$ cat src/rtl/dtw_backtrace_engine.sv
// DTW warping-path backtracer: walks a banded direction store from (X,Y) to (0,0)
// and streams every visited point over a valid/ready handshake.
module dtw_backtrace_engine #(
    parameter  int COORD_W   = 5,
    parameter  int HALF_BAND = 5,
    localparam int LANES     = 2 * HALF_BAND + 1,
    localparam int LANE_W    = $clog2(LANES)
) (
    input  logic                 clk,
    input  logic                 rst,
    input  logic                 start,
    input  logic [COORD_W-1:0]   start_x,
    input  logic [COORD_W-1:0]   start_y,
    input  logic                 abort,
    output logic                 busy,
    output logic                 dir_rd_en,
    output logic [COORD_W-1:0]   dir_rd_x,
    output logic [LANE_W-1:0]    dir_rd_lane,
    input  logic [1:0]           dir_rd_data,
    output logic                 pt_valid,
    input  logic                 pt_ready,
    output logic [COORD_W-1:0]   pt_x,
    output logic [COORD_W-1:0]   pt_y,
    output logic [1:0]           pt_dir,
    output logic                 pt_last,
    output logic                 done,
    output logic [COORD_W:0]     path_len,
    output logic                 err,
    output logic [1:0]           err_code,
    output logic [2:0]           dbgState
);

    // Handshake: a point transfers on every rising edge where pt_valid && pt_ready;
    // pt_x/pt_y/pt_dir/pt_last stay stable while pt_valid is high and pt_ready is low.

    typedef enum logic [2:0] {IDLE, READ, CAPTURE, EMIT, ERR} stateT;

    localparam int SW = ((COORD_W > LANE_W) ? COORD_W : LANE_W) + 2;
    localparam logic signed [SW-1:0] HB = SW'(HALF_BAND);

    stateT state, stateNext;

    logic [COORD_W-1:0] nextX, nextY, stepX, stepY;
    logic [1:0]         nextDir, nextErrCode;
    logic               nextLast, loadPt, loadDir, setErr, clearRun, incLen, doneNext;

    function automatic logic signed [SW-1:0] diagOf(input logic [COORD_W-1:0] cx,
                                                    input logic [COORD_W-1:0] cy);
        return $signed(SW'(cy)) - $signed(SW'(cx));
    endfunction

    function automatic logic inBand(input logic [COORD_W-1:0] cx, input logic [COORD_W-1:0] cy);
        logic signed [SW-1:0] d;
        d = diagOf(cx, cy);
        return (d >= -HB) && (d <= HB);
    endfunction

    function automatic logic [LANE_W-1:0] laneOf(input logic [COORD_W-1:0] cx,
                                                 input logic [COORD_W-1:0] cy);
        return LANE_W'(diagOf(cx, cy) + HB);
    endfunction

    // On an edge of the matrix the only move left is along that edge, whatever the code says.
    always_comb begin
        stepX = pt_x;
        stepY = pt_y;
        if (pt_x == '0) begin
            stepY = pt_y - COORD_W'(1);
        end else if (pt_y == '0) begin
            stepX = pt_x - COORD_W'(1);
        end else begin
            if (pt_dir != 2'd2) stepX = pt_x - COORD_W'(1);
            if (pt_dir != 2'd0) stepY = pt_y - COORD_W'(1);
        end
    end

    always_comb begin
        stateNext   = state;
        nextX       = pt_x;
        nextY       = pt_y;
        nextDir     = pt_dir;
        nextLast    = pt_last;
        nextErrCode = err_code;
        loadPt      = 1'b0;
        loadDir     = 1'b0;
        setErr      = 1'b0;
        clearRun    = 1'b0;
        incLen      = 1'b0;
        doneNext    = 1'b0;
        case (state)
            IDLE: begin
                if (start) begin
                    clearRun = 1'b1;
                    loadPt   = 1'b1;
                    nextX    = start_x;
                    nextY    = start_y;
                    nextDir  = 2'd0;
                    nextLast = 1'b0;
                    if (!inBand(start_x, start_y)) begin
                        stateNext   = ERR;
                        setErr      = 1'b1;
                        nextErrCode = 2'd1;
                    end else if (start_x == '0 && start_y == '0) begin
                        stateNext = EMIT;
                        nextLast  = 1'b1;
                    end else begin
                        stateNext = READ;
                    end
                end
            end
            READ: stateNext = CAPTURE;
            CAPTURE: begin
                if (dir_rd_data == 2'd3) begin
                    stateNext   = ERR;
                    setErr      = 1'b1;
                    nextErrCode = 2'd2;
                end else begin
                    stateNext = EMIT;
                    loadDir   = 1'b1;
                    nextDir   = dir_rd_data;
                end
            end
            EMIT: begin
                if (pt_ready) begin
                    incLen = 1'b1;
                    if (pt_last) begin
                        doneNext  = 1'b1;
                        stateNext = IDLE;
                    end else begin
                        loadPt   = 1'b1;
                        nextX    = stepX;
                        nextY    = stepY;
                        nextDir  = 2'd0;
                        nextLast = 1'b0;
                        if (!inBand(stepX, stepY)) begin
                            stateNext   = ERR;
                            setErr      = 1'b1;
                            nextErrCode = 2'd1;
                        end else if (stepX == '0 && stepY == '0) begin
                            nextLast = 1'b1;
                        end else begin
                            stateNext = READ;
                        end
                    end
                end
            end
            ERR:     stateNext = IDLE;
            default: stateNext = IDLE;
        endcase
        // Abort still lets a simultaneous acceptance count towards path_len.
        if (abort && state != IDLE) begin
            stateNext = IDLE;
            setErr    = 1'b0;
            doneNext  = 1'b0;
            loadPt    = 1'b0;
            loadDir   = 1'b0;
        end
    end

    always_ff @(posedge clk) begin
        if (rst) begin
            state       <= IDLE;
            busy        <= 1'b0;
            dir_rd_en   <= 1'b0;
            dir_rd_x    <= '0;
            dir_rd_lane <= '0;
            pt_valid    <= 1'b0;
            pt_x        <= '0;
            pt_y        <= '0;
            pt_dir      <= 2'd0;
            pt_last     <= 1'b0;
            done        <= 1'b0;
            path_len    <= '0;
            err         <= 1'b0;
            err_code    <= 2'd0;
        end else begin
            state     <= stateNext;
            busy      <= (stateNext != IDLE);
            dir_rd_en <= (stateNext == READ);
            pt_valid  <= (stateNext == EMIT);
            done      <= doneNext;
            if (loadPt) begin
                pt_x    <= nextX;
                pt_y    <= nextY;
                pt_dir  <= nextDir;
                pt_last <= nextLast;
            end else if (loadDir) begin
                pt_dir <= nextDir;
            end
            if (stateNext == READ) begin
                dir_rd_x    <= nextX;
                dir_rd_lane <= laneOf(nextX, nextY);
            end
            if (clearRun) path_len <= '0;
            else if (incLen) path_len <= path_len + 1'b1;
            if (setErr) begin
                err      <= 1'b1;
                err_code <= nextErrCode;
            end else if (clearRun) begin
                err      <= 1'b0;
                err_code <= 2'd0;
            end
        end
    end

    assign dbgState = state;

endmodule

$ cat config.mk
export PLATFORM = asap7
export DESIGN_NAME = dtw_backtrace_engine
export DESIGN_NICKNAME = d
export VERILOG_FILES = /design/src/rtl/dtw_backtrace_engine.sv
export SDC_FILE = /design/constraint.sdc
export NUM_CORES = 1
export LEC_CHECK = 0
export BUFFER_PORTS_ARGS = -buffer_cell BUFx4_ASAP7_75t_R
export CAP_MARGIN = 40
export CORE_ASPECT_RATIO = 0.8
export CORE_MARGIN = 2
export CORE_UTILIZATION = 40
export CORNER = WC
export CTS_BUF_LIST = BUFx16f_ASAP7_75t_R
export DETAILED_ROUTE_END_ITERATION = 8
export SYNTH_ARGS = -nofsm -noshare
export SYNTH_HDL_FRONTEND = slang
export SYNTH_SLANG_ARGS = --single-unit
$ cat constraint.sdc
# times in ps, capacitances in fF
create_clock -name clk -period 2360 [get_ports clk]
set_input_delay 236 -clock clk [delete_from_list [all_inputs] [get_ports clk]]
set_output_delay 236 -clock clk [all_outputs]
set_load 2 [all_outputs]
* Word-level counts from Yosys, hierarchy flattened
Index checks and enable logic that the tools add are counted.
** Storage, ports and cells
- Flip-flop bits (word level) :: 38
- Output and inout port bits :: 38
- Word-level logic and storage cells :: 135
** Cells by class
- Add/subtract/negate cells :: 7
- $lt $le $gt $ge :: 4
- Equality and inequality tests :: 16
- Muxes and demuxes :: 70
- Bitwise gates (word level) :: 2
- Reduce and logical (&&, ||, !) cells :: 22
** Operators with widths (number)
- $mux 5 :: 12
- $logic_not 5->1 :: 6
- $mux 2 :: 15
- $mux 1 :: 27
- $mux 3 :: 8
- $pmux 5 s2 :: 2
- $ne 3x3->1 const B :: 6
- $ge 6x4->1 const B :: 2
- $le 6x4->1 const B :: 2
- $pmux 2 s3 :: 2
- $pmux 3 s4 :: 1
- $sub 5x5->6 :: 2
- $sub 5x1->5 const B :: 2
- $eq 3x2->1 const B :: 3
- $reduce_and 8->1 :: 1
- $reduce_bool 2->1 :: 4
- $add 6x1->6 const B :: 1
- $eq 3x1->1 const B :: 2
- $ne 2x2->1 const B :: 3
- $reduce_bool 3->1 :: 2
- $logic_and 1x1->1 :: 5
- $add 4x4->4 const B :: 1
- $ne 4x1->1 const B :: 1
- $pmux 1 s2 :: 2
- 8 further kinds :: 9

* Longest topological paths before layout
Gate-level depths: netlist of run 1.
- Depth after elaboration :: 14
- Mapped depth :: 19
- Gate-level depth less buffers :: 16

* Worst setup path before layout of run 1
Ideal clock, no wire load.
- Path kind :: register to register
- Start point :: register pt_y[3]
- End point :: register dir_rd_lane[2]
- Data arrival time :: 884.2 ps
- Data required time :: 2352.1 ps
- Path slack :: 1467.9 ps
- Stages on the path, launching flop included :: 19
- Path buffers :: 3
- Period minus slack after synthesis :: 892.1 ps
- Cells stage by stage :: DFFHQNx1 > BUFx6f > AND5x2 > NAND2x1 > AO221x2 > AND2x2 > FAx1 > MAJx2 > MAJx2 > FAx1 > OR2x2 > OR2x2 > AO21x1 > NOR2x1 > OA31x2 > BUFx6f > NAND2x1 > OA211x2 > BUFx6f
** On the way
- Longest elaborated chain between the ends :: 13
- Elaborated cells on any way between the ends :: 29
** Ends and longest elaborated chain
- start, declared :: RTL line 23 : output logic [COORD_W-1:0] pt_y,
- start signal, assigned :: RTL line 184 : pt_y <= nextY;
- $sub 5x1->5 :: RTL line 68, 73
- $mux 5 :: RTL line 73 : if (pt_dir != 2'd0) stepY = pt_y - COORD_W'(1);
- $mux 5 :: RTL line 69 : end else if (pt_y == '0) begin
- $mux 5 :: RTL line 67 : if (pt_x == '0) begin
- $sub 5x5->6 / $logic_not 5->1 (equally long branches) :: RTL line 49, 139
- $ge 6x4->1, or another cell as far along :: RTL line 55 : return (d >= -HB) && (d <= HB);
- $logic_and 1x1->1 / $mux 3 (equally long branches) :: RTL line 55, 139
- $mux 3 :: RTL line 135 : if (!inBand(stepX, stepY)) begin
- $mux 3 :: RTL line 126 : if (pt_last) begin
- $mux 3 :: RTL line 124 : if (pt_ready) begin
- $pmux 3 s4 :: RTL line 90 : case (state)
- $mux 3 :: RTL line 151 : if (abort && state != IDLE) begin
- $eq 3x1->1 :: RTL line 190 : if (stateNext == READ) begin
- end signal, assigned :: RTL line 192 : dir_rd_lane <= laneOf(nextX, nextY);
- end, declared :: RTL line 18 : output logic [LANE_W-1:0] dir_rd_lane,
Parallel ways exist; a longest one is shown, timed or not.
A chain may end at the register's enable or synchronous reset.

* Worst setup path in the final report of run 1
- Start point :: register pt_x[2]
- End point :: register dir_rd_lane[3]
** On the way
- Longest elaborated chain between the ends :: 13
- Elaborated cells on any way between the ends :: 29
** Ends and longest elaborated chain
- start, declared :: RTL line 22 : output logic [COORD_W-1:0] pt_x,
- start signal, assigned :: RTL line 183 : pt_x <= nextX;
- $sub 5x1->5 :: RTL line 70, 72
- $mux 5 :: RTL line 72 : if (pt_dir != 2'd2) stepX = pt_x - COORD_W'(1);
- $mux 5 :: RTL line 69
- $mux 5 :: RTL line 67
- $sub 5x5->6 / $logic_not 5->1 (equally long branches) :: RTL line 49, 139
- $ge 6x4->1, or another cell as far along :: RTL line 55
- $logic_and 1x1->1 / $mux 3 (equally long branches) :: RTL line 55, 139
- $mux 3 :: RTL line 135
- $mux 3 :: RTL line 126
- $mux 3 :: RTL line 124
- $pmux 3 s4 :: RTL line 90
- $mux 3 :: RTL line 151
- $eq 3x1->1 :: RTL line 190
Parallel ways exist; a longest one is shown, timed or not.

==> results.md, run 1 <==
- HPWL after detailed placement: approximately 880 um
- Arr. time, crit path: 1031 ps
- First DRT Iteration DRCs: between 150 and 200
- Mapped Area: 44.88 um^2
- Drt total wl: roughly 1.1 mm
- Relative slew slack: 0.4287
- Global-route wire length before repair: between 1.5 and 2 mm
- Post-CTS Setup Inserts: 0
- Worst r2r src: pt_x[2]
- Clock Power Share: 0.239
- Sequential Area: roughly 11 um^2
- Net load switching power: 0.03196 mW
- Share of layout cells above drive strength 1: 0.3716
- Final-report setup violation count: 0
- Initial Utilization: 0.4153
- #FFs+latches synth: 38
- Mapped Nets: 400
- Place WS: around 1400 ps
- Setup total negative slack: 0 ps
- Wirelength per Cell: 2.247 um
- Max_cap viols: 0
- Crit-path max FO: 14
- Worst R2R Path Depth: 14
- Hold buffers post-CTS: 0
- Class of the worst hold path: flop to flop
- FILL cells: between 500 and 600
- Total power draw: 0.08557 mW
- Number of global-route vias before repair: approximately 3100
- Nets: 432
- Residual DRC: 0
- Most frequent cell on the critical path: OR2x2
- Ys Warns: 1
- Port bufs: 54
- H-tree Lvls: 2
- Die Wd: about 16 um
- Worst r2r dst: dir_rd_lane[3]
- Die height: 13.47 um
- Aggregate global-route resource usage: 0.06103
- Clock Latency Late Sink: 57 ps
- Hold depth: 2
- Kind of critical path: flop to flop
- Root Driver: BUFx16f
- CTS max path bufs: 2
- Ant. Diodes: 0
- Core ar.: between 100 and 150 um^2
- Rows: 34
- Die ar.: between 200 and 250 um^2
- Top FF cell, synth: DFFHQNx1
- Sequential Power Share: 0.236
- Clk sink count: 38
- PwrDens: 1653 mW/mm^2
- Post-Syn Instances: 376
- Reg-to-reg setup timing slack: roughly 1400 ps
- Post-route ant nets: 0
- Worst Max-Slew Pin Slew: between 150 and 200 ps
- Worst Path Required: 2398 ps
- Area of the multi-input gates: 28.65 um^2
- Async set or reset register ratio after synthesis: 0
- Vias per std cell: about 7.3
- Worst-path clk slew: approximately 17 ps
- Number of detailed-route iterations in the first pass: 3
- HP Start: dir_rd_lane[1]
- Ports: 55
- Largest net degree at the start of global routing: 21
- Setup Skew: ~4 ps
- Maximum vdd drop: approximately 0.55 mV
- WHS Endpoint: dir_rd_lane[1]
- CTS tree: built
- Internal: 0.05293 mW
- Post-synthesis area per instance: roughly 0.12 um^2
- Critical-path cell list: AND5x2 -> OR2x2 -> AOI211x1 -> FAx1 -> MAJx2 -> MAJx2 -> FAx1 -> OR2x2 -> OR2x2 -> AO21x1 -> NOR2x1 -> OA31x2 -> AND3x1 -> OR2x2
- CP max stage delay: approximately 150 ps
- Fmax: about 1000 MHz
- Num CTS Buffers: 5
- Worst path slowest cell: DFFHQNx1
- Final WS setup: between 1000 and 1500 ps
- Status: finished, final reports clean
- Yosys cell types: 46
- Comb pwr share: 0.525
- Sw Ratio: 0.3736
- LEAKAGE: ~670 nW
- Via count: 3502
- Post-layout minimum cycle time: 993.8 ps
- Seq/Total Area, Yosys: 0.2469
- Crit. End Element: flop
- Gr ovfl total: 0
- Area Overhead vs Synth: 15.34%
- RSZ-0062 raised after global routing: no
- Fin. max-slew vios: 0
- Fin util: 0.4790
- Endpoints failing hold: 0
- Final worst path period share: 0.4211
- CTS resizes: 0
- Gpl congestion: 0.6195
- Crit path launch type: flop
[area by class of cell]
cell class | count | share of cell area
multi-input combinational | 253 | 0.5535
sequential | 38 | 0.2141
timing repair buffer | 55 | 0.1079
inverter | 55 | 0.04676
tap | 68 | 0.03831
clock buffer | 6 | 0.03718
clock inverter | 2 | 0.002254
[metal layers]
| metal | wire [um] | global-route usage |
|---|---|---|
| M6 | 0 | 0 |
| M5 | 37 | 0.01564 |
| M4 | 123 | 0.01671 |
| M2 | 421 | 0.1480 |
| M7 | 2 | 0.001082 |
| M3 | 487 | 0.1153 |
[worst max-delay path: cells and delay by family, from the launching register on]
family | cells | cell delay (ps)
AOI/OAI and AO/OA | 3 | 166
and+or+nand+nor | 7 | 351
DFF | 1 | 152
adders and majority gates | 4 | 301
[cell usage in the layout (no fill, tap or decap), drive strengths merged, types with 2 or more instances in the layout]
cell type	n
OR3	17
NOR3	3
AO32	2
OR4	7
INV	57
DFFHQN	38
OA21	6
AND3	24
XNOR2	8
AO31	2
AND4	6
BUF	61
FA	7
AOI221	3
NAND2	27
OR2	14
AND5	2
AO221	7
AOI21	3
AOI22	4
NAND3	7
MAJ	2
AO21	26
NOR2	15
AOI211	4
XOR2	3
AND2	23
OA211	20
OA31	3
OAI21	4
[state kept, by name, indices dropped and copies added, names as in the netlist, 2 cells and up]
| signal | flops |
|---|---|
| path_len | 6 |
| dir_rd_x | 5 |
| pt_x | 5 |
| pt_y | 5 |
| dir_rd_lane | 4 |
| dbgState | 3 |
| err_code | 2 |
| pt_dir | 2 |
[through the flow]
stage	area, um^2	cells	hold slack (ps)
2_1_floorplan	44.88	376	88.78
3_3_place_gp	49.72	469	94.17
3_5_place_dp	49.72	469	91.23
4_1_cts	51.76	477	92.36
5_1_grt	51.76	477	96.20
6_report	51.76	477	91.79
[cell usage after synthesis (3+ instances only)]
master    number  area share
AOI211x1       4       0.016
AOI221x1       3       0.014
AO221x1        6       0.019
INVx1         54       0.053
XOR2x2         3       0.011
AOI21x1        3      0.0078
NOR2x1        15       0.029
AND3x1        24       0.047
OR4x1          6       0.014
AOI22x1        4       0.013
OA211x2       20       0.052
XNOR2x2        7       0.025
FAx1           7       0.032
DFFHQNx1      38        0.25
AND2x2        22       0.043
AO21x1        26       0.051
OR2x2         13       0.025
OAI21x1        4       0.010
OA31x2         3       0.015
BUFx6f         6       0.019
OA21x2         6       0.014
BUFx2         21       0.034
NAND2x1       27       0.053
AND4x1         5       0.011
OR3x1         17       0.033
NAND3x1        7       0.025
[how the worst max path moves through the flow]
| stage | from | to | slack (ps) |
|---|---|---|---|
| final | pt_x[2] | dir_rd_lane[3] | 1366 |
| after CTS | pt_x[2] | dir_rd_lane[3] | 1375 |
| after detailed placement | pt_x[2] | dir_rd_lane[3] | 1371 |
| after global routing | pt_x[2] | dir_rd_lane[3] | 1331 |
| after global placement | pt_x[2] | dir_rd_lane[3] | 1391 |
| after floorplan | pt_y[3] | dir_rd_lane[2] | 1468 |
[logic make-up (layout without fill, tap and decap cells)]
group	after synthesis	count (layout)	synth area share
compound gates	87	87	0.2407
xor+xnor	11	11	0.03964
fa+ha+maj	9	9	0.03769
buf+inv	85	118	0.1147
flops	38	38	0.2469
simple gates	146	146	0.3203
[power groups by stage]
| stage | logic (mW) | registers, mW | clock network (mW) |
|---|---|---|---|
| 3_5_place_dp | 0.0447 | 0.0205 | 0 |
| 6_report | 0.0449 | 0.0202 | 0.0204 |
| 3_3_place_gp | 0.0448 | 0.0205 | 0 |
| 2_1_floorplan | 0.0403 | 0.0192 | 0 |
| 5_1_grt | 0.0470 | 0.0203 | 0.0211 |
| 4_1_cts | 0.0448 | 0.0202 | 0.0205 |
Note: power is estimated with default switching activity, not from simulation.
==> run 2, diff against run 1 <==
==> constraint.sdc (replaced) <==
# times in ps, capacitances in fF
create_clock -name clk -period 1040 [get_ports clk]
set_input_delay 104 -clock clk [delete_from_list [all_inputs] [get_ports clk]]
set_output_delay 104 -clock clk [all_outputs]
set_load 2 [all_outputs]
==> run 2 against run 1 <==
Sequential power rose by 120%; non-clock buffer count rose by 3; sequential share of layout area barely moved; wire length rose by 1.5%.
==> results.md, run 2 (synthesis gave the netlist of run 1 again) <==
- Core ar.: around 110 um^2
- Worst Path Required: 1080 ps
- Number of detailed-route iterations in the first pass: 3
- Largest net degree at the start of global routing: 23
- Global-route wire length before repair: 1.668 mm
- Hold depth: 2
- PwrDens: between 3000 and 4000 mW/mm^2
- Total power draw: 0.1885 mW
- Comb pwr share: 0.551
- Die Wd: roughly 16 um
- Crit path launch type: flop
- CTS tree: built
- Fin. max-slew vios: 0
- Post-Place Cells: 472
- Layout Cells excl Fill: roughly 480
- Sequential Power Share: 0.233
- CTS resizes: 0
- Final-report setup violation count: 0
- Hold slack: 85.58 ps
- Post-CTS Setup Inserts: 0
- Number of global-route vias before repair: about 3200
- Largest reg by FF count: path_len
- First DRT Iteration DRCs: 92
- Largest register FFs: 6
- Clock Latency Late Sink: 57 ps
- Root Driver: BUFx16f
- Drt total wl: approximately 1.1 mm
- Residual DRC: 0
- Crit-path max FO: 11
- LEAKAGE: between 600 and 700 nW
- RSZ-0062 raised after global routing: no
- Wirelength per Cell: 2.271 um
- Rows: 34
- Gpl congestion: around 0.61
- H-tree Lvls: 2
- Setup total negative slack: 0 ps
- Internal: approximately 0.12 mW
- Net load switching power: a little over 0.07 mW
- Endpoints failing hold: 0
- CTS max path bufs: 2
- Gr ovfl total: 0
- Sw Ratio: 0.3840
- Via count: between 3000 and 4000
- Share of layout cells above drive strength 1: 0.3747
- Worst Max-Slew Pin Slew: a little over 200 ps
- Worst R2R Path Depth: 14
- Post-route ant nets: 0
- Die height: approximately 13 um
- Crit. End Element: flop
- Worst-path clk slew: between 15 and 20 ps
- Kind of critical path: flop to flop
- Port bufs: between 50 and 60
- Status: finished, final reports clean
- Clock Power Share: 0.216
- Final worst path period share: 0.9210
- Nets: roughly 440
- Die ar.: between 200 and 250 um^2
- Num CTS Buffers: 5
- Max_cap viols: 0
- Maximum vdd drop: ~1.0 mV
- Post-layout minimum cycle time: 957.9 ps
- Vias per std cell: 7.332
- Aggregate global-route resource usage: 0.06149
- Hold buffers post-CTS: 0
- Initial Utilization: 0.4153
- Arr. time, crit path: around 1000 ps
- Relative slew slack: 0.3718
- Area Overhead vs Synth: 15.14%
- Most frequent cells in the layout: INVx1 (54), BUFx4 (54), DFFHQNx1 (38)
- HPWL after detailed placement: 878.3 um
- Clk sink count: 38
- Ports: 55
- Class of the worst hold path: primary input to flop
- Setup Skew: roughly 4.5 ps
- Ant. Diodes: 0
- Fmax: approximately 1000 MHz
==> run 2: area by class of cell <==
cell class	count	area, um^2
multi-input combinational	253	28.65
timing repair buffer	58	5.803
inverter	55	2.420
clock inverter	2	0.1312
tap	68	1.983
clock buffer	5	1.604
sequential	38	11.08
fill	541	56.40
==> run 2: through the flow <==
stage / instance area (um^2) / setup slack, ps / util
4_1_cts: 51.67 / 89.34 / 0.4781
6_report: 51.67 / 82.14 / 0.4781
2_1_floorplan: 44.88 / 147.9 / -
3_5_place_dp: 49.94 / 87.37 / 0.4621
3_3_place_gp: 49.94 / 100.8 / 0.4621
5_1_grt: 51.67 / 44.65 / 0.4781
==> run 2: critical path, stage by stage (launching register included) <==
cell and delay [ps]:
DFFHQNx1 132, AND5x2 99, OR2x2 53, AOI211x1 57, FAx1 96, MAJx2 64, MAJx2 40, FAx1 98
OR2x2 55, OR2x2 36, AO21x1 40, NOR2x1 23, OA31x2 69, AND3x1 45, OR2x2 30
==> run 2: routing by layer <==
metal / vias up / routed length (um) / global-route usage
M4: 40 / 127 / 0.02061
M6: 0 / 0 / 0
M2: 1888 / 425 / 0.1465
M1: 1334 / - / -
M5: 0 / 39 / 0.01834
M3: 250 / 496 / 0.1142
M7: - / 0 / 0
==> run 2: final timing paths <==
path	startpoint	to	slack, ps
min reg2reg	dir_rd_lane[1]	dir_rd_lane[1]	93
max	pt_x[0]	dir_rd_lane[3]	82
min	rst	pt_y[4]	86
max reg2reg	pt_x[0]	dir_rd_lane[3]	82
==> run 2: power by group through the flow <==
stage / Combinational [mW] / Clock, mW / Sequential (mW)
after floorplan: 0.0910 / 0 / 0.0435
after CTS: 0.103 / 0.0408 / 0.0438
after global routing: 0.109 / 0.0421 / 0.0441
after global placement: 0.103 / 0 / 0.0447
final: 0.104 / 0.0408 / 0.0438
after detailed placement: 0.103 / 0 / 0.0447
